The PDK used here is IHP SG13G2 with a modified .lib file: the timing, capacitance and power values were changed, while the .lef, .gds and wire RC files are unchanged. All results below are for the modified .lib, and differ from what the original PDK gives.

## src/rtl/serial_subtractor_pkg.sv

```systemverilog
// -----------------------------------------------------------------------------
// serial_subtractor_pkg
//   Shared constants for the bit-serial subtractor:
//     - DEFAULT_WIDTH : default operand/result width
//     - state_e       : control FSM encoding (IDLE=0, SHIFT=1, DONE=2)
//     - sub_overflow  : two's-complement overflow rule for a difference,
//                       expressed on the operand and result sign bits
// -----------------------------------------------------------------------------
package serial_subtractor_pkg;

  localparam int DEFAULT_WIDTH = 8;

  typedef enum logic [1:0] {
    ST_IDLE  = 2'd0,
    ST_SHIFT = 2'd1,
    ST_DONE  = 2'd2
  } state_e;

  // A - B can only overflow when the operands have opposite signs; it has
  // overflowed when the result sign then disagrees with the minuend sign.
  function automatic logic sub_overflow(input logic a_sign,
                                        input logic b_sign,
                                        input logic d_sign);
    return (a_sign != b_sign) && (d_sign != a_sign);
  endfunction

endpackage : serial_subtractor_pkg

```

## src/rtl/serial_subtractor_fullsubM.sv

```systemverilog
// -----------------------------------------------------------------------------
// fullsubM
//   Combinational 1-bit full subtractor computing A - B - Bin.
//   Ports:
//     A    : minuend bit
//     B    : subtrahend bit
//     Bin  : borrow in
//     D    : difference bit   (A ^ B ^ Bin)
//     Bout : borrow out       (~A & B) | (~(A ^ B) & Bin)
// -----------------------------------------------------------------------------
module fullsubM (
  input  logic A,
  input  logic B,
  input  logic Bin,
  output logic D,
  output logic Bout
);

  logic a_xor_b;

  assign a_xor_b = A ^ B;
  assign D       = a_xor_b ^ Bin;
  // A borrow is generated when A=0,B=1, and propagated when A==B.
  assign Bout    = (~A & B) | (~a_xor_b & Bin);

endmodule : fullsubM

```

## src/rtl/serial_subtractor.sv

```systemverilog
// -----------------------------------------------------------------------------
// serial_subtractor
//   Bit-serial subtractor: computes D = A - B - Bin (mod 2^WIDTH) one bit per
//   clock, LSB first, through a single 1-bit full subtractor.
//
//   Parameters:
//     WIDTH : operand/result width in bits (2..32)
//
//   Ports:
//     clk   : clock, all state updates on the rising edge
//     rst_n : synchronous active-low reset
//     start : request, only looked at while idle
//     A     : minuend, captured with start
//     B     : subtrahend, captured with start
//     Bin   : borrow-in, captured with start
//     busy  : high while bits are being processed
//     done  : one-cycle pulse, D/Bout/OVF are valid
//     D     : difference
//     Bout  : borrow-out (A < B + Bin, unsigned)
//     OVF   : two's-complement overflow of the difference
//
//   Timing (start sampled at edge 0):
//     edges 1..WIDTH  : one bit processed per edge, the last one also loads
//                       D/Bout/OVF and moves the FSM into DONE
//     edge  WIDTH+1   : DONE -> IDLE, done pulses for the following cycle
//   Because the FSM is already back in IDLE while done is high, a start
//   presented alongside done is accepted, giving a WIDTH+2 cycle period.
// -----------------------------------------------------------------------------
module serial_subtractor
  import serial_subtractor_pkg::*;
#(
  parameter int WIDTH = DEFAULT_WIDTH
) (
  input  logic             clk,
  input  logic             rst_n,
  input  logic             start,
  input  logic [WIDTH-1:0] A,
  input  logic [WIDTH-1:0] B,
  input  logic             Bin,
  output logic             busy,
  output logic             done,
  output logic [WIDTH-1:0] D,
  output logic             Bout,
  output logic             OVF
);

  // Counter must be able to hold WIDTH itself (value after the last bit).
  localparam int CW = $clog2(WIDTH + 1);
  localparam logic [CW-1:0] LAST_BIT = CW'(WIDTH - 1);
  localparam logic [CW-1:0] CNT_ONE  = CW'(1);

  state_e           state_q, state_d;
  logic [WIDTH-1:0] a_q, a_d;       // minuend shift register, LSB consumed
  logic [WIDTH-1:0] b_q, b_d;       // subtrahend shift register
  logic [WIDTH-1:0] res_q, res_d;   // difference bits, entering at the MSB
  logic             br_q, br_d;     // borrow flip-flop between bit-cycles
  logic [CW-1:0]    cnt_q, cnt_d;   // bits processed so far
  logic [WIDTH-1:0] d_q, d_d;
  logic             bout_q, bout_d;
  logic             ovf_q, ovf_d;
  logic             busy_q, busy_d;
  logic             done_q, done_d;

  logic             bit_diff;
  logic             bit_borrow;
  logic [WIDTH-1:0] res_shifted;

  fullsubM u_fullsub (
    .A    (a_q[0]),
    .B    (b_q[0]),
    .Bin  (br_q),
    .D    (bit_diff),
    .Bout (bit_borrow)
  );

  // After WIDTH shifts the first bit computed has walked down to bit 0.
  assign res_shifted = {bit_diff, res_q[WIDTH-1:1]};

  // Next-state and datapath control.
  always_comb begin
    state_d = state_q;
    a_d     = a_q;
    b_d     = b_q;
    res_d   = res_q;
    br_d    = br_q;
    cnt_d   = cnt_q;
    d_d     = d_q;
    bout_d  = bout_q;
    ovf_d   = ovf_q;
    busy_d  = 1'b0;
    done_d  = 1'b0;

    case (state_q)
      ST_IDLE: begin
        if (start) begin
          state_d = ST_SHIFT;
          a_d     = A;
          b_d     = B;
          br_d    = Bin;
          res_d   = '0;
          cnt_d   = '0;
          busy_d  = 1'b1;
        end else begin
          state_d = ST_IDLE;
        end
      end

      ST_SHIFT: begin
        a_d   = {1'b0, a_q[WIDTH-1:1]};
        b_d   = {1'b0, b_q[WIDTH-1:1]};
        br_d  = bit_borrow;
        res_d = res_shifted;
        cnt_d = cnt_q + CNT_ONE;
        if (cnt_q == LAST_BIT) begin
          // On the last bit a_q[0]/b_q[0] are the captured operand signs.
          state_d = ST_DONE;
          busy_d  = 1'b0;
          d_d     = res_shifted;
          bout_d  = bit_borrow;
          ovf_d   = sub_overflow(a_q[0], b_q[0], bit_diff);
        end else begin
          state_d = ST_SHIFT;
          busy_d  = 1'b1;
        end
      end

      ST_DONE: begin
        state_d = ST_IDLE;
        done_d  = 1'b1;
      end

      default: begin
        state_d = ST_IDLE;
      end
    endcase
  end

  // State and datapath registers with synchronous active-low reset.
  always_ff @(posedge clk) begin
    if (!rst_n) begin
      state_q <= ST_IDLE;
      a_q     <= '0;
      b_q     <= '0;
      res_q   <= '0;
      br_q    <= 1'b0;
      cnt_q   <= '0;
      d_q     <= '0;
      bout_q  <= 1'b0;
      ovf_q   <= 1'b0;
      busy_q  <= 1'b0;
      done_q  <= 1'b0;
    end else begin
      state_q <= state_d;
      a_q     <= a_d;
      b_q     <= b_d;
      res_q   <= res_d;
      br_q    <= br_d;
      cnt_q   <= cnt_d;
      d_q     <= d_d;
      bout_q  <= bout_d;
      ovf_q   <= ovf_d;
      busy_q  <= busy_d;
      done_q  <= done_d;
    end
  end

  assign busy = busy_q;
  assign done = done_q;
  assign D    = d_q;
  assign Bout = bout_q;
  assign OVF  = ovf_q;

endmodule : serial_subtractor

```

## config.mk

```make
export PLATFORM = ihp-sg13g2
export DESIGN_NAME = serial_subtractor
export DESIGN_NICKNAME = d
export VERILOG_FILES = /design/src/rtl/serial_subtractor_pkg.sv /design/src/rtl/serial_subtractor_fullsubM.sv /design/src/rtl/serial_subtractor.sv
export SDC_FILE = /design/constraint.sdc
export NUM_CORES = 1
export LEC_CHECK = 0
export ABC_AREA = 1
export BUFFER_PORTS_ARGS = -buffer_cell sg13g2_buf_4
export CAP_MARGIN = 20
export CORE_MARGIN = 24
export CORE_UTILIZATION = 40
export CTS_CLUSTER_SIZE = 6
export DETAILED_ROUTE_END_ITERATION = 6
export HOLD_SLACK_MARGIN = 0.08
export LIB_FILES = /design/modified/sg13g2_stdcell_typ_1p20V_25C.lib
export PLACE_DENSITY_LB_ADDON = 0.05
export SYNTH_ARGS = -nofsm -noshare
export SYNTH_HDL_FRONTEND = slang
export SYNTH_SLANG_ARGS = --single-unit
```

## constraint.sdc

```tcl
create_clock -name clk -period 1.1 [get_ports clk]
set_clock_uncertainty 0.15 [all_clocks]
set_input_delay 0.33 -clock clk [delete_from_list [all_inputs] [get_ports clk]]
set_output_delay 0.33 -clock clk [all_outputs]
set_load 0.01 [all_outputs]
```

## ihp-sg13g2_excerpts/config.mk

```make
# Excerpt of ihp-sg13g2/config.mk
# A value set with ?= is a default, which the design's own settings replace.
export DONT_USE_CELLS += \
sg13g2_lgcp_1 \
sg13g2_sighold \
sg13g2_slgcp_1 \
sg13g2_dfrbp_2
export IO_PLACER_V ?= Metal2
export IO_PLACER_H ?= Metal3
export CORE_MARGIN ?= 17.5
export PLACE_DENSITY ?= 0.65
export MIN_ROUTING_LAYER    ?= Metal2
export MAX_ROUTING_LAYER    ?= Metal5
```

## ihp-sg13g2_excerpts/tech.lef

```lef
# Excerpt of ihp-sg13g2/lef/sg13g2_tech.lef
LAYER Metal2
  TYPE ROUTING ;
  DIRECTION VERTICAL ;
  PITCH 0.48 ;
  WIDTH 0.20 ;
END Metal2
LAYER Metal3
  TYPE ROUTING ;
  DIRECTION HORIZONTAL ;
  PITCH 0.42 ;
  WIDTH 0.20 ;
END Metal3
LAYER Metal4
  TYPE ROUTING ;
  DIRECTION VERTICAL ;
  PITCH 0.48 ;
  WIDTH 0.20 ;
END Metal4
LAYER Metal5
  TYPE ROUTING ;
  DIRECTION HORIZONTAL ;
  PITCH 0.42 ;
  WIDTH 0.20 ;
END Metal5
# Excerpt of ihp-sg13g2/lef/sg13g2_stdcell.lef
SITE CoreSite
  CLASS CORE ;
  SIZE 0.48 BY 3.78 ;
END CoreSite
```

## ihp-sg13g2_excerpts/setRC.tcl

```tcl
# Excerpt of ihp-sg13g2/setRC.tcl
# kohm/um and pF/um, for estimates until the routed wires are extracted.
set_layer_rc -layer Metal2 -resistance 2.53519E-03 -capacitance 1.69121E-04
set_layer_rc -layer Metal3 -resistance 1.54329E-03 -capacitance 1.82832E-04
set_layer_rc -layer Metal4 -resistance 6.31424E-04 -capacitance 1.66454E-04
set_layer_rc -layer Metal5 -resistance 6.84051E-04 -capacitance 8.57431E-05
set_wire_rc -signal -resistance 2.07259E-03 -capacitance 1.73072E-04
set_wire_rc -clock -resistance 2.48603E-03 -capacitance 1.44812E-04
```

## ihp-sg13g2_excerpts/modified/cells.lib

```liberty
/* modified .lib (not the original values) */
/* Excerpt of the modified library that the flow read. It holds, for a selection of cell families,
   the type with the most total area after synthesis of the first run. It also covers part of the
   worst setup path after synthesis of the first run. Some of that path's arcs have their delay
   table, with only the index points near the path's slews and loads. Further tables are examples,
   with their first few index points only. Other cells, attributes and tables are omitted. */
/* /design/modified/sg13g2_stdcell_typ_1p20V_25C.lib (modified) */
library (sg13g2_stdcell_typ_1p20V_25C) {
  delay_model : table_lookup;
  capacitive_load_unit (1,pf);
  leakage_power_unit : "1pW";
  time_unit : "1ns";
  voltage_unit : "1V";
  nom_voltage : 1.2;
  power_lut_template (POWER_7x7ds1) {
    variable_1 : input_transition_time;
    variable_2 : total_output_net_capacitance;
  }
  lu_table_template (TIMING_DELAY_7x7ds1) {
    variable_1 : input_net_transition;
    variable_2 : total_output_net_capacitance;
  }
  power_lut_template (passive_POWER_7x1ds1) {
    variable_1 : input_transition_time;
  }
  cell (sg13g2_a21oi_1) {
    area : 9.072;
    cell_leakage_power : 124.78;
    pin (Y) {
      direction : "output";
      function : "!((A1*A2)+B1)";
      timing () {
        related_pin : "A1";
        timing_sense : negative_unate;
        timing_type : combinational;
        cell_rise (TIMING_DELAY_7x7ds1) {
          index_1 ("0.0186, 0.0966");
          index_2 ("0.001, 0.0234");
          values ( \
            "0.0464411, 0.176916", \
            "0.0719213, 0.20905" \
          );
        }
      }
      internal_power () {
        related_pin : "B1";
        rise_power (POWER_7x7ds1) {
          index_1 ("0.0186, 0.0966");
          index_2 ("0.001, 0.0234, 0.039");
          values ( \
            "0.00178587, 0.00214219, 0.00210932", \
            "0.00173854, 0.00194401, 0.00198226" \
          );
        }
      }
    }
    pin (A1) {
      direction : "input";
      capacitance : 0.00265225;
    }
    pin (A2) {
      direction : "input";
      capacitance : 0.00268355;
    }
    pin (B1) {
      direction : "input";
      capacitance : 0.0025329;
    }
  }
  cell (sg13g2_buf_1) {
    area : 7.2576;
    cell_leakage_power : 133.484;
    pin (X) {
      direction : "output";
      function : "A";
      timing () {
        related_pin : "A";
        timing_sense : positive_unate;
        timing_type : combinational;
        cell_fall (TIMING_DELAY_7x7ds1) {
          index_1 ("0.0186, 0.0966");
          index_2 ("0.001, 0.0234, 0.039, 0.0648");
          values ( \
            "0.0368888, 0.0755237, 0.0999418, 0.140118", \
            "0.0598369, 0.0994952, 0.123959, 0.164167" \
          );
        }
      }
    }
    pin (A) {
      direction : "input";
      capacitance : 0.00248973;
    }
  }
  cell (sg13g2_dfrbpq_1) {
    area : 48.9888;
    cell_leakage_power : 347.151;
    pin (Q) {
      direction : "output";
      function : "IQ";
      timing () {
        related_pin : "CLK";
        timing_sense : non_unate;
        timing_type : rising_edge;
        cell_rise (TIMING_DELAY_7x7ds1) {
          index_1 ("0.0186, 0.0966, 0.174");
          index_2 ("0.001, 0.0234, 0.039");
          values ( \
            "0.106292, 0.150658, 0.180113", \
            "0.13184, 0.176597, 0.206131", \
            "0.149295, 0.19397, 0.223496" \
          );
        }
      }
    }
    pin (CLK) {
      direction : "input";
      capacitance : 0.0026035;
      internal_power () {
        rise_power (passive_POWER_7x1ds1) {
          index_1 ("0.0186, 0.0966");
          values ( \
            "0.0114887, 0.0110869" \
          );
        }
      }
    }
    pin (D) {
      direction : "input";
      capacitance : 0.00133444;
    }
    pin (RESET_B) {
      direction : "input";
      capacitance : 0.00478146;
    }
    ff (IQ,IQN) {
      clear : "RESET_B'";
      clocked_on : "CLK";
      next_state : "D";
    }
  }
  cell (sg13g2_inv_1) {
    area : 5.4432;
    cell_leakage_power : 76.8639;
    pin (Y) {
      direction : "output";
      function : "!(A)";
      timing () {
        related_pin : "A";
        timing_sense : negative_unate;
        timing_type : combinational;
        cell_fall (TIMING_DELAY_7x7ds1) {
          index_1 ("0.0186, 0.0966");
          index_2 ("0.001, 0.0234");
          values ( \
            "0.0206792, 0.0750341", \
            "0.0412716, 0.122564" \
          );
        }
      }
    }
    pin (A) {
      direction : "input";
      capacitance : 0.00321154;
    }
  }
  cell (sg13g2_nand2_1) {
    area : 7.2576;
    cell_leakage_power : 52.8096;
    pin (Y) {
      direction : "output";
      function : "!(A*B)";
      timing () {
        related_pin : "A";
        timing_sense : negative_unate;
        timing_type : combinational;
        cell_rise (TIMING_DELAY_7x7ds1) {
          index_1 ("0.0186, 0.0966");
          index_2 ("0.001, 0.0234, 0.039");
          values ( \
            "0.0254442, 0.0972835, 0.145708", \
            "0.0489503, 0.145055, 0.195206" \
          );
        }
      }
    }
    pin (A) {
      direction : "input";
      capacitance : 0.00236646;
    }
    pin (B) {
      direction : "input";
      capacitance : 0.00244206;
    }
  }
  cell (sg13g2_nor2_1) {
    area : 7.2576;
    cell_leakage_power : 94.5328;
    pin (Y) {
      direction : "output";
      function : "!(A+B)";
    }
    pin (A) {
      direction : "input";
      capacitance : 0.00301027;
    }
    pin (B) {
      direction : "input";
      capacitance : 0.00288987;
    }
  }
  cell (sg13g2_nor3_1) {
    area : 9.072;
    pin (Y) {
      direction : "output";
      function : "!(A+B+C)";
      timing () {
        related_pin : "B";
        timing_sense : negative_unate;
        timing_type : combinational;
        cell_rise (TIMING_DELAY_7x7ds1) {
          index_1 ("0.0186, 0.0966");
          index_2 ("0.001, 0.0234");
          values ( \
            "0.0713288, 0.270165", \
            "0.0964829, 0.298894" \
          );
        }
      }
    }
    pin (A) {
      direction : "input";
      capacitance : 0.00298087;
    }
    pin (B) {
      direction : "input";
      capacitance : 0.00299204;
    }
    pin (C) {
      direction : "input";
      capacitance : 0.00286977;
    }
  }
  cell (sg13g2_o21ai_1) {
    area : 9.072;
    cell_leakage_power : 88.648;
    pin (Y) {
      direction : "output";
      function : "!((A1+A2)*B1)";
      timing () {
        related_pin : "A2";
        timing_sense : negative_unate;
        timing_type : combinational;
        cell_rise (TIMING_DELAY_7x7ds1) {
          index_1 ("0.0186, 0.0966, 0.174");
          index_2 ("0.001, 0.0234");
          values ( \
            "0.0403538, 0.149291", \
            "0.0606492, 0.173874", \
            "0.074894, 0.197889" \
          );
        }
      }
      internal_power () {
        related_pin : "B1";
        rise_power (POWER_7x7ds1) {
          index_1 ("0.0186, 0.0966");
          index_2 ("0.001, 0.0234");
          values ( \
            "0.00134639, 0.00175468", \
            "0.00122446, 0.00156704" \
          );
        }
      }
    }
    pin (A1) {
      direction : "input";
      capacitance : 0.00323669;
    }
    pin (A2) {
      direction : "input";
      capacitance : 0.00320698;
    }
    pin (B1) {
      direction : "input";
      capacitance : 0.00308124;
    }
  }
  cell (sg13g2_tiehi) {
    area : 7.2576;
    cell_leakage_power : 65.6147;
    pin (L_HI) {
      direction : "output";
      function : "1";
    }
  }
  cell (sg13g2_xnor2_1) {
    area : 14.5152;
    cell_leakage_power : 194.767;
    pin (Y) {
      direction : "output";
      function : "!(A^B)";
      timing () {
        related_pin : "A";
        timing_sense : non_unate;
        timing_type : combinational;
        cell_rise (TIMING_DELAY_7x7ds1) {
          index_1 ("0.0186, 0.0966");
          index_2 ("0.001, 0.0234, 0.039");
          values ( \
            "0.0543961, 0.186415, 0.276347", \
            "0.0819378, 0.218583, 0.308879" \
          );
        }
      }
    }
    pin (A) {
      direction : "input";
      capacitance : 0.00489096;
    }
    pin (B) {
      direction : "input";
      capacitance : 0.00442683;
    }
  }
}
```

Results with the modified .lib:
# Use of the excerpt's cells after synthesis of the first run
synth_cells_by_type:
  columns: ["lib_cell", "count", "total_area_um2"]
  rows:
  - ["dfrbpq_1", 41, 2008.5]
  - ["o21ai_1", 36, 326.6]
  - ["a21oi_1", 31, 281.2]
  - ["nor2_1", 31, 225.0]
  - ["nand2_1", 23, 166.9]
  - ["inv_1", 29, 157.9]
  - ["buf_1", 10, 72.6]
  - ["xnor2_1", 2, 29.0]
  - ["nor3_1", 2, 18.1]
  - ["tiehi", 1, 7.3]
  - ["other types (10)", 22, 226.6]
  - ["all cells", 228, 3519.7]

# Worst setup path after synthesis of the first run, arc by arc
# Ideal clock, no wire load.
synth_launch:
  kind: "input to register"
  port_arrival_ns: 0.3300
synth_path_arcs:
  columns: ["lib_cell", "arc", "edges", "in_slew_ns", "load_pF", "arc_delay_ns", "out_arrival_ns"]
  rows:
  - ["o21ai_1", "A2 to Y", "rise to fall", 0.0000, 0.0025, 0.0274, 0.3574]
  - ["buf_1", "A to X", "fall to fall", 0.0271, 0.0130, 0.0601, 0.4175]
  - ["buf_1", "A to X", "fall to fall", 0.0347, 0.0253, 0.0834, 0.5009]
  - ["o21ai_1", "A2 to Y", "fall to rise", 0.0598, 0.0033, 0.0624, 0.5632]
  - ["inv_1", "A to Y", "rise to fall", 0.0516, 0.0030, 0.0353, 0.5985]
  - ["nor3_1", "B to Y", "fall to rise", 0.0232, 0.0013, 0.0757, 0.6742]
synth_path_end:
  arrival_time_ns: 0.6742
  required_time_ns: 0.8618
  slack_ns: 0.1876

Results with the modified .lib:
==> results by group, run 1 <==
Status
  • Outcome: finished clean

Die
  • Overall die width: 142 um
  • Die boundary height: 142 um
  • Std-Cell Core Area: 8490 sq um
  • Initial standard-cell utilization of the core: 41.5%
  • Top-level I/O count: 32
  • TAP cells: 0
  • Row Count: 24
  • Full die area: 20100 sq um

CTS
  • Buffers from clock root to sink, at most: 2
  • CTS clk-pin slew, worst paths: 0.03 ns
  • Latest clock arrival within the worst-skew pair: 0.16 ns
  • Clock tree from TritonCTS: done
  • CTS HTree Levels: 3
  • TritonCTS Sinks: 41
  • Buffer type at the clock tree root: buf_4
  • TritonCTS Buffers: 9

Global route
  • GRT Overall Usage: 4.57%
  • Number of antenna violations at the first check in global routing: 0
  • Wire length of the first global-routing pass: 10200 um
  • Metal4 usage in global routing: 0%
  • Number of global-route vias before repair: 1752
  • Metal3 layer usage reported by global route: 7.56%
  • Final global-route overflow total: 0
  • Most congested layer reported by global routing: Metal2
  • Largest net degree at the start of global routing: 9
  • Metal2 track demand over resource in global routing: 11.1%

Logic synthesis
  • Post-synth top cells: 41 x dfrbpq_1, 36 x o21ai_1, 31 x a21oi_1, 31 x nor2_1, 29 x inv_1
  • Xor and xnor area share after synthesis: 1.24%
  • Basic-gate share of the synthesized area counting and, or, nand and nor cells: 15.1%
  • Most used flip-flop cell after synthesis: dfrbpq_1
  • Synthesized area divided by synthesized cell count: 15.4 sq um
  • Synthesized-area fraction occupied by ao, oa, aoi and oai cells: 19.1%
  • Dominant combinational cell family by area after synthesis: compound AO/OA/AOI/OAI gates
  • Count of different cell masters after synthesis: 20
  • Top cell type's share of synthesized area: 57.1%
  • Netlist area before placement: 3520 sq um
  • Cell with the most instances after synthesis: dfrbpq_1
  • Number of synthesis warnings: 1
  • Top post-synthesis cells by area: dfrbpq_1 57%, o21ai_1 9.3%, a21oi_1 8.0%, nor2_1 6.4%, nand2_1 4.7%
  • Synth area leader: dfrbpq_1
  • Flop and latch count out of synthesis: 41
  • Number of instances in the synthesized netlist: 228
  • Proportion of synthesized area in mux cells: 0%
  • Portion of the post-synthesis area used by sequential elements: 57.1%

Timing
  • Max-fanout violation count: 0
  • Sum of negative setup slack: 0 ns
  • Count of endpoints failing setup in the final report: 0
  • Share of the clock period used by the worst path after layout: 89.9%
  • Slew @ Worst Pin: 0.152 ns
  • Max Clk Rate: 1010 MHz
  • Setup repair after global routing missed its margin: no
  • Time the final worst path needs with I/O delays and setup: 0.989 ns
  • Relative slew slack: 93.9%
  • Count of final hold-check violations: 0
  • Max-slew violation count: 0

Final layout
  • N_diodes: 0
  • Final instance count without filler cells: 333
  • Area overhead of the layout relative to synthesis: 31.9%
  • Net count of the finished layout: 348
  • Proportion of layout cells with a drive suffix above 1: 18.0%

Power
  • Leakage Power: 283 nW
  • Switching power summed over all nets: 0.492 mW
  • VDD IR max: 4.68 mV
  • Cell Int Power: 2.74 mW
  • Design Power: 3.23 mW
  • Pwr per Cell Area: 697 nW/um^2
  • Net switching share of the total power: 15.2%
  • Power share of the clock group: 24.8%
  • Sequential share of power: 67.9%
  • Power share of the combinational group: 7.3%

Routing
  • Total Routed Length: 6120 um
  • Number of routed nets with antenna violations: 0
  • Total via count after detailed routing: 1649
  • Detailed Route Iter0 Violations: 59
  • Detailed-route vias per instance: 4.95
  • Drt first pass iters: 4
  • Total DRC errors in the routed layout: 0
  • Detailed-route wire length per cell: 18.4 um

Critical path
  • CP startpoint kind: flip-flop
  • Element type at the critical path end: flip-flop
  • Critical path data arrival time: 0.91 ns
  • Ordered list of cells on the worst path: nand2_2, nor2_2, nand2_2, nor2_2, buf_1, buf_1, nor2_1, nor2_1
  • Maximum cell stage delay along the critical path: 0.14 ns
  • Crit path max fanout: 8
  • CP Data Required Time: 1.02 ns
  • Slowest stage cell, crit path: dfrbpq_1
  • Critical setup path kind: flip-flop to flip-flop

Job
  • Max-cap violations: 0

Min path
  • Type of the tightest min-delay check: flip-flop to flip-flop

Placed design
  • Routability Congestion: 0.502
  • Placed cell count: 314
  • Post-DP HPWL: 4800 um
  • Port bufs: 31
[worst max-delay path: cells and delay by family, from the launching register on]
family,cells,cell delay [ns]
buffers and inverters,2,0.19
flip-flops,1,0.14
AND/OR/NAND/NOR,6,0.42
[sequential cells by signal (all words and copies together) (netlist names)]
signal and count:
b_q 8, Bout 1, D 8, br_q 1, state_q 2, done 1, OVF 1, res_q 7
a_q 8, cnt_q 4
[logic make-up (layout without fill, tap and decap cells)]
group,count (synthesis),in the layout
AND/OR/NAND/NOR,68,68
flip-flops,41,41
buffers and inverters,42,107
AO/OA/AOI/OAI,73,73
XOR/XNOR,3,3
other,1,41
[power by group through the flow]
stage / clock network [mW] / registers (mW) / logic [mW]
2_1_floorplan: 0 / 2.21 / 0.126
3_3_place_gp: 0 / 2.21 / 0.225
3_5_place_dp: 0 / 2.21 / 0.226
4_1_cts: 0.836 / 2.19 / 0.234
5_1_grt: 0.901 / 2.20 / 0.270
6_report: 0.803 / 2.20 / 0.235
[what timing repair did]
item / in CTS / in global routing
hold endpoints to repair: 3 / 0
hold buffers: 3 / 0
setup buffers: 0 / 0
resized for setup: 0 / 0
[through the flow]
step           utilization (%)  setup WS (ns)  cell area (sq um)  hold WS [ns]
2_1_floorplan                -          0.188               3810        0.0489
3_3_place_gp              51.8         0.0553               4400        0.0610
3_5_place_dp              51.8         0.0282               4400        0.0625
4_1_cts                   54.7          0.108               4640        0.0825
5_1_grt                   54.7         0.0210               4640        0.0929
6_report                  54.7          0.111               4640        0.0805
[cell type report]
class,instances,area [sq um]
fillers,508,3850
flip-flops and latches,41,2010
multi-input cells,144,1250
repair buffers,61,728
tie cells,41,298
clock buffers,16,194
inverters,30,165
[path summary, 6_finish.rpt]
kind                            depth (start not counted)  slack (ns)                  end             startpoint
worst max register to register                          8        0.11    D[0]$_SDFFE_PN0P_  cnt_q[0]$_SDFFE_PN0P_
worst min-delay path                                    2        0.08  b_q[3]$_SDFFE_PN0P_    b_q[3]$_SDFFE_PN0P_
worst max-delay path                                    8        0.11    D[0]$_SDFFE_PN0P_  cnt_q[0]$_SDFFE_PN0P_
worst min register to register                          2        0.08  b_q[3]$_SDFFE_PN0P_    b_q[3]$_SDFFE_PN0P_
[routing by layer]
metal	wire [um]	vias to the layer above
Metal5	0	-
Metal4	17	0
Metal3	2800	6
Metal2	3300	705
Metal1	-	938
[cell usage in the layout, fill, tap and decap left out, types with 2 or more instances in the layout]
master | Yosys | layout
tiehi | 1 | 41
buf_4 | 0 | 41
nand2_1 | 23 | 23
nand2_2 | 2 | 2
a21oi_1 | 31 | 31
nor2_2 | 3 | 3
xnor2_1 | 2 | 2
buf_1 | 10 | 20
nor3_1 | 2 | 2
nand3_1 | 4 | 4
inv_1 | 29 | 29
dfrbpq_1 | 41 | 41
o21ai_1 | 36 | 36
a22oi_1 | 6 | 6
buf_2 | 2 | 12
nor2_1 | 31 | 31
dlygate4sd3_1 | 0 | 3
(Power assumes the default switching activity.)
==> run 2, diff against run 1 <==
CORE_UTILIZATION = 30   (was 40)
Results with the modified .lib:
==> results by group, run 2 (synthesis results as in run 1) <==
Status
  • Outcome: finished clean

Routing
  • Total DRC errors in the routed layout: 0 (unchanged)
  • Detailed-route vias per instance: 4.85 (-2.0%)
  • Detailed Route Iter0 Violations: 56 (-5.1%)
  • Number of routed nets with antenna violations: 0 (unchanged)
  • Drt first pass iters: 4 (unchanged)
  • Metal3 routed wirelength: 3180 um (+13%)
  • Total Routed Length: 6240 um (+1.9%)
  • Metal4 wirelength from detailed routing: 108 um (+540%)
  • Total via count after detailed routing: 1606 (-2.6%)
  • Metal2 Wirelength: 2950 um (-11%)
  • Detailed-route wire length per cell: 18.8 um (+2.5%)

Global route
  • Final global-route overflow total: 0 (unchanged)
  • Wire length of the first global-routing pass: 10000 um (-2.2%)
  • Largest net degree at the start of global routing: 9 (unchanged)
  • Number of antenna violations at the first check in global routing: 0 (unchanged)
  • GRT Overall Usage: 3.80% (-0.78 points)
  • Number of global-route vias before repair: 1687 (-3.7%)

CTS
  • Setup Buffers After CTS: 0 (unchanged)
  • Buffers from clock root to sink, at most: 2 (unchanged)
  • Clock tree from TritonCTS: done
  • Cells resized by post-CTS repair: 0 (unchanged)
  • Number of buffers inserted by hold repair at cts: 3 (unchanged)
  • CTS HTree Levels: 3 (unchanged)
  • TritonCTS Buffers: 9 (unchanged)
  • Latest clock arrival within the worst-skew pair: 0.15 ns (about the same)
  • Buffer type at the clock tree root: buf_4
  • CTS clk-pin slew, worst paths: 0.03 ns (about the same)
  • TritonCTS Sinks: 41 (unchanged)

Placed design
  • Placed standard-cell area: 4430 sq um (+0.70%)
  • Worst setup slack before clock tree synthesis: 0.0688 ns (+0.0406 ns)
  • Routability Congestion: 0.511 (+1.9%)
  • Port bufs: 31 (unchanged)
  • Placed cell count: 312 (-0.64%)
  • Post-DP HPWL: 4790 um (-0.28%)

Die
  • TAP cells: 0 (unchanged)
  • Die boundary height: 156 um (+10%)
  • Row Count: 28 (+17%)
  • Std-Cell Core Area: 11400 sq um (+35%)
  • Overall die width: 156 um (+10%)
  • Initial standard-cell utilization of the core: 30.8% (-11 points)
  • Top-level I/O count: 32 (unchanged)
  • Full die area: 24400 sq um (+22%)

Critical path
  • CP startpoint kind: flip-flop
  • Crit path max fanout: 8 (unchanged)
  • Critical setup path kind: flip-flop to flip-flop
  • Critical path data arrival time: 0.87 ns (-0.04 ns)
  • CP Data Required Time: 1.02 ns (about the same)
  • Element type at the critical path end: flip-flop

Final layout
  • Post-layout instance area: 4670 sq um (+0.66%)
  • Area overhead of the layout relative to synthesis: 32.7%
  • Net count of the finished layout: 346 (-0.57%)
  • Commonest non-fill, non-tap cells in the layout: 41 x dfrbpq_1, 41 x tiehi, 41 x buf_4, 36 x o21ai_1
  • Proportion of layout cells with a drive suffix above 1: 18.4% (+0.41 points)
  • Post-Route Utilization: 40.9% (-14 points)
  • Final instance count without filler cells: 331 (-0.60%)
  • N_diodes: 0 (unchanged)

Power
  • Pwr per Cell Area: 698 nW/um^2 (+0.23%)
  • Design Power: 3.26 mW (+0.89%)
  • Leakage Power: 486 nW (+72%)
  • VDD IR max: 5.65 mV (+21%)

Min path
  • Type of the tightest min-delay check: flip-flop to flip-flop

Timing
  • Sum of negative setup slack: 0 ns (unchanged)
  • Share of the clock period used by the worst path after layout: 85.9% (-4.0 points)
  • Worst slack on hold paths: 0.0831 ns (+0.00253 ns)
  • Max-slew violation count: 0 (unchanged)
  • Setup repair after global routing missed its margin: no
  • Slew @ Worst Pin: 0.197 ns (+0.0445 ns)
  • Count of endpoints failing setup in the final report: 0 (unchanged)
  • Worst path setup slack after routing: 0.155 ns (+0.0443 ns)
  • Max-fanout violation count: 0 (unchanged)
  • Max Clk Rate: 1060 MHz (+4.7%)
  • Relative slew slack: 92.2% (-1.8 points)
  • Count of final hold-check violations: 0 (unchanged)
  • Time the final worst path needs with I/O delays and setup: 0.945 ns (-0.0443 ns)

Job
  • Max-cap violations: 0 (unchanged)
==> run 2: changes by cell type in the layout (fill, tap and decap cells not counted), sizes merged <==
| cell | change |
|---|---|
| buf | -2 |
==> run 2: routing by layer <==
metal	global-route usage, %	part of all wire [%]	vias up
Metal5	0	0.11	-
Metal4	0	1.7	2
Metal3	6.80	51	14
Metal2	8.53	47	655
Metal1	-	-	935
==> run 2: area by class of cell <==
| class | instances | area [sq um] |
|---|---|---|
| clock buffers | 16 | 194 |
| fillers | 745 | 6760 |
| inverters | 30 | 165 |
| multi-input cells | 144 | 1250 |
| flip-flops and latches | 41 | 2010 |
| tie cells | 41 | 298 |
| repair buffers | 59 | 758 |
==> run 2: critical path, cell delays in order, from the launching register on <==
cell and delay, ns:
dfrbpq_1 0.14, nand2_2 0.08, nor2_2 0.09, nand3_1 0.20
buf_4 0.11, nor2_1 0.06, nor2_1 0.04
==> run 2: power breakdown <==
group	switching, mW	internal (mW)
registers	0.0217	2.17
clock network	0.362	0.465
logic	0.131	0.110
==> run 2: worst paths after layout <==
path / startpoint / to / slack [ns] / cells past startpoint
setup reg to reg: cnt_q[0]$_SDFFE_PN0P_ / D[7]$_SDFFE_PN0P_ / 0.16 / 6
hold reg to reg: D[7]$_SDFFE_PN0P_ / D[7]$_SDFFE_PN0P_ / 0.08 / 2
hold / removal: D[7]$_SDFFE_PN0P_ / D[7]$_SDFFE_PN0P_ / 0.08 / 2
setup / recovery: cnt_q[0]$_SDFFE_PN0P_ / D[7]$_SDFFE_PN0P_ / 0.16 / 6
==> run 3, diff against run 2 <==
SYNTH_HIERARCHICAL = 1   (was default)
Results with the modified .lib:
==> results by group, run 3 <==
Global route
  • Metal4 usage in global routing: 0% (unchanged)
  • Most congested layer reported by global routing: Metal2
  • Final global-route overflow total: 0 (unchanged)
  • GRT Overall Usage: 3.91% (+0.11 points)
  • Metal3 layer usage reported by global route: 7.09% (+0.28 points)
  • Wire length of the first global-routing pass: 11200 um (+12%)
  • Metal2 track demand over resource in global routing: 8.70% (+0.17 points)
  • Number of antenna violations at the first check in global routing: 0 (unchanged)
  • Largest net degree at the start of global routing: 9 (unchanged)
  • Number of global-route vias before repair: 1877 (+11%)

CTS
  • TritonCTS Buffers: 9 (unchanged)
  • TritonCTS Sinks: 41 (unchanged)
  • Clock tree from TritonCTS: done
  • CTS clk-pin slew, worst paths: 0.03 ns (about the same)
  • Buffer type at the clock tree root: buf_4
  • Latest clock arrival within the worst-skew pair: 0.16 ns (about the same)
  • Buffers from clock root to sink, at most: 2 (unchanged)
  • CTS HTree Levels: 3 (unchanged)

Min path
  • Worst Hold Path Cells: 2 (unchanged)
  • Hold Path End: D[6]$_SDFFE_PN0P_
  • Type of the tightest min-delay check: flip-flop to flip-flop
  • Start point of the worst min-delay path: res_q[7]$_SDFFE_PN0P_

Timing
  • Time the final worst path needs with I/O delays and setup: 0.971 ns (+0.0263 ns)
  • Max-fanout violation count: 0 (unchanged)
  • Sum of negative setup slack: 0 ns (unchanged)
  • Share of the clock period used by the worst path after layout: 88.3% (+2.4 points)
  • Max-slew violation count: 0 (unchanged)
  • Relative slew slack: 92.0% (-0.15 points)
  • Slew @ Worst Pin: 0.200 ns (+0.00370 ns)
  • Worst slack on hold paths: 0.0738 ns (-0.00923 ns)
  • Max Clk Rate: 1030 MHz (-2.7%)
  • Count of final hold-check violations: 0 (unchanged)
  • Count of endpoints failing setup in the final report: 0 (unchanged)
  • Worst path setup slack after routing: 0.129 ns (-0.0263 ns)
  • Setup repair after global routing missed its margin: no

Critical path
  • Slack of the worst reg-to-reg path: 0.13 ns (-0.03 ns)
  • Terminus of the critical flop-to-flop path: D[2]$_SDFFE_PN0P_
  • Crit path max fanout: 5 (-3)
  • Critical setup path kind: flip-flop to flip-flop
  • CP startpoint kind: flip-flop
  • Element type at the critical path end: flip-flop
  • Reg-to-reg critical path startpoint: cnt_q[0]$_SDFFE_PN0P_
  • Critical path data arrival time: 0.90 ns (+0.03 ns)
  • Worst reg-to-reg path cell count: 4 (-2)
  • CP Data Required Time: 1.03 ns (about the same)

Die
  • Row Count: 28 (unchanged)
  • Top-level I/O count: 32 (unchanged)
  • Std-Cell Core Area: 11800 sq um (+3.1%)
  • Overall die width: 160 um (+2.2%)
  • TAP cells: 0 (unchanged)
  • Full die area: 25500 sq um (+4.5%)
  • Die boundary height: 160 um (+2.2%)
  • Initial standard-cell utilization of the core: 31.8% (+1.0 points)

Final layout
  • Net count of the finished layout: 385 (+11%)
  • Seq. cell area: 2010 sq um (unchanged)
  • Area occupied by multi-input gates: 1270 sq um (+1.5%)
  • Filler cells: 782 (+5.0%)
  • Commonest non-fill, non-tap cells in the layout: 65 x inv_1, 41 x dfrbpq_1, 41 x tiehi, 41 x o21ai_1, 41 x buf_4
  • Post-layout instance area: 4910 sq um (+5.2%)
  • Final instance count without filler cells: 370 (+12%)
  • N_diodes: 0 (unchanged)
  • Proportion of layout cells with a drive suffix above 1: 16.2% (-2.2 points)
  • Area overhead of the layout relative to synthesis: 31.1%
  • Most common library cell in the layout ignoring fill and taps: inv_1

Placed design
  • Routability Congestion: 0.492 (-3.9%)
  • Post-DP HPWL: 5230 um (+9.1%)
  • Placed cell count: 349 (+12%)
  • Placed standard-cell area: 4640 sq um (+4.7%)
  • Worst setup slack before clock tree synthesis: 0.00119 ns (-0.0677 ns)
  • Port bufs: 31 (unchanged)

Logic synthesis
  • Post-synth top cells: 65 x inv_1, 41 x dfrbpq_1, 41 x o21ai_1, 29 x a21oi_1, 22 x nor2_1
  • Synth area leader: dfrbpq_1
  • Number of synthesis warnings: 4 (+3)
  • Count of different cell masters after synthesis: 19 (-5.0%)
  • Number of instances in the synthesized netlist: 266 (+17%)
  • Flop and latch count out of synthesis: 41 (unchanged)
  • Portion of the post-synthesis area used by sequential elements: 53.6% (-3.5 points)
  • Top cell type's share of synthesized area: 53.6% (-3.5 points)
  • Most used flip-flop cell after synthesis: dfrbpq_1
  • Top post-synthesis cells by area: dfrbpq_1 54%, o21ai_1 9.9%, inv_1 9.4%, a21oi_1 7.0%, nor2_1 4.3%
  • Cell with the most instances after synthesis: inv_1
  • Synthesized area divided by synthesized cell count: 14.1 sq um (-8.7%)
  • Netlist area before placement: 3750 sq um (+6.5%)

Job
  • Max-cap violations: 0 (unchanged)

Routing
  • Total Routed Length: 6850 um (+9.8%)
  • Detailed Route Iter0 Violations: 75 (+34%)
  • Detailed-route wire length per cell: 18.5 um (-1.8%)
  • Total via count after detailed routing: 1739 (+8.3%)
  • Detailed-route vias per instance: 4.70 (-3.1%)
  • Number of routed nets with antenna violations: 0 (unchanged)
  • Drt first pass iters: 4 (unchanged)
  • Total DRC errors in the routed layout: 0 (unchanged)

Power
  • VDD IR max: 8.33 mV (+47%)
  • Leakage Power: 493 nW (+1.5%)
  • Pwr per Cell Area: 667 nW/um^2 (-4.5%)

Status
  • Outcome: finished clean
## run 3: logic make-up after synthesis
family	count (synthesis)	share of synthesized area, %
flops	41	53.6
other cells	1	0.194
buf+inv	80	12.4
compound gates	77	19.0
simple gates	67	14.8
## run 3: worst max-delay path, cell delays in order (launching register included)
cell	delay, ns
dfrbpq_1	0.15
nand2_1	0.15
nor3_1	0.20
nand3_1	0.14
nor2b_1	0.10
## run 3: metal layers
metal / wire length [um] / vias up / share of wire, %
Metal2: 3460 / 719 / 51
Metal4: 0 / 0 / 0
Metal3: 3390 / 0 / 49
Metal5: 0 / - / 0
Metal1: - / 1020 / -
## run 3: worst max-delay path by stage
stage,start,endpoint,slack (ns),cells past startpoint
3_5_place_dp,start,a_q[0]$_SDFFE_PN0P_,0.001,8
5_1_grt,state_q[0]$_SDFF_PN0_,res_q[4]$_SDFFE_PN0P_,0.003,7
4_1_cts,state_q[0]$_SDFF_PN0_,res_q[7]$_SDFFE_PN0P_,0.12,7
6_report,cnt_q[0]$_SDFFE_PN0P_,D[2]$_SDFFE_PN0P_,0.13,4
2_1_floorplan,start,cnt_q[2]$_SDFFE_PN0P_,0.1,5
3_3_place_gp,start,a_q[0]$_SDFFE_PN0P_,0.01,8
## run 3: cell type report
class / count / share of cell area [%]
Sequential cell: 41 / 40.9
Tie cell: 41 / 6.06
Inverter: 67 / 7.57
Clock buffer: 16 / 3.95
Multi-Input combinational cell: 144 / 25.8
Timing Repair Buffer: 61 / 15.8
## run 3: power breakdown
| group | total (mW) | internal [mW] | switching, mW |
|---|---|---|---|
| Sequential | 2.19 | 2.17 | 0.0189 |
| Clock | 0.841 | 0.466 | 0.375 |
| Combinational | 0.248 | 0.101 | 0.147 |
## run 3: repair_timing
action | in CTS | in global routing
endpoints found under the hold margin | 5 | 0
resized for setup | 0 | 0
setup buffers | 0 | 0
hold buffers | 5 | 0
endpoints found under the setup margin | 0 | 0
## run 3: stage by stage
stage          utilization, %  power, mW
5_1_grt                  41.7       3.42
3_3_place_gp             39.3       2.46
2_1_floorplan               -       2.34
6_report                 41.7       3.28
3_5_place_dp             39.3       2.45
4_1_cts                  41.7       3.31
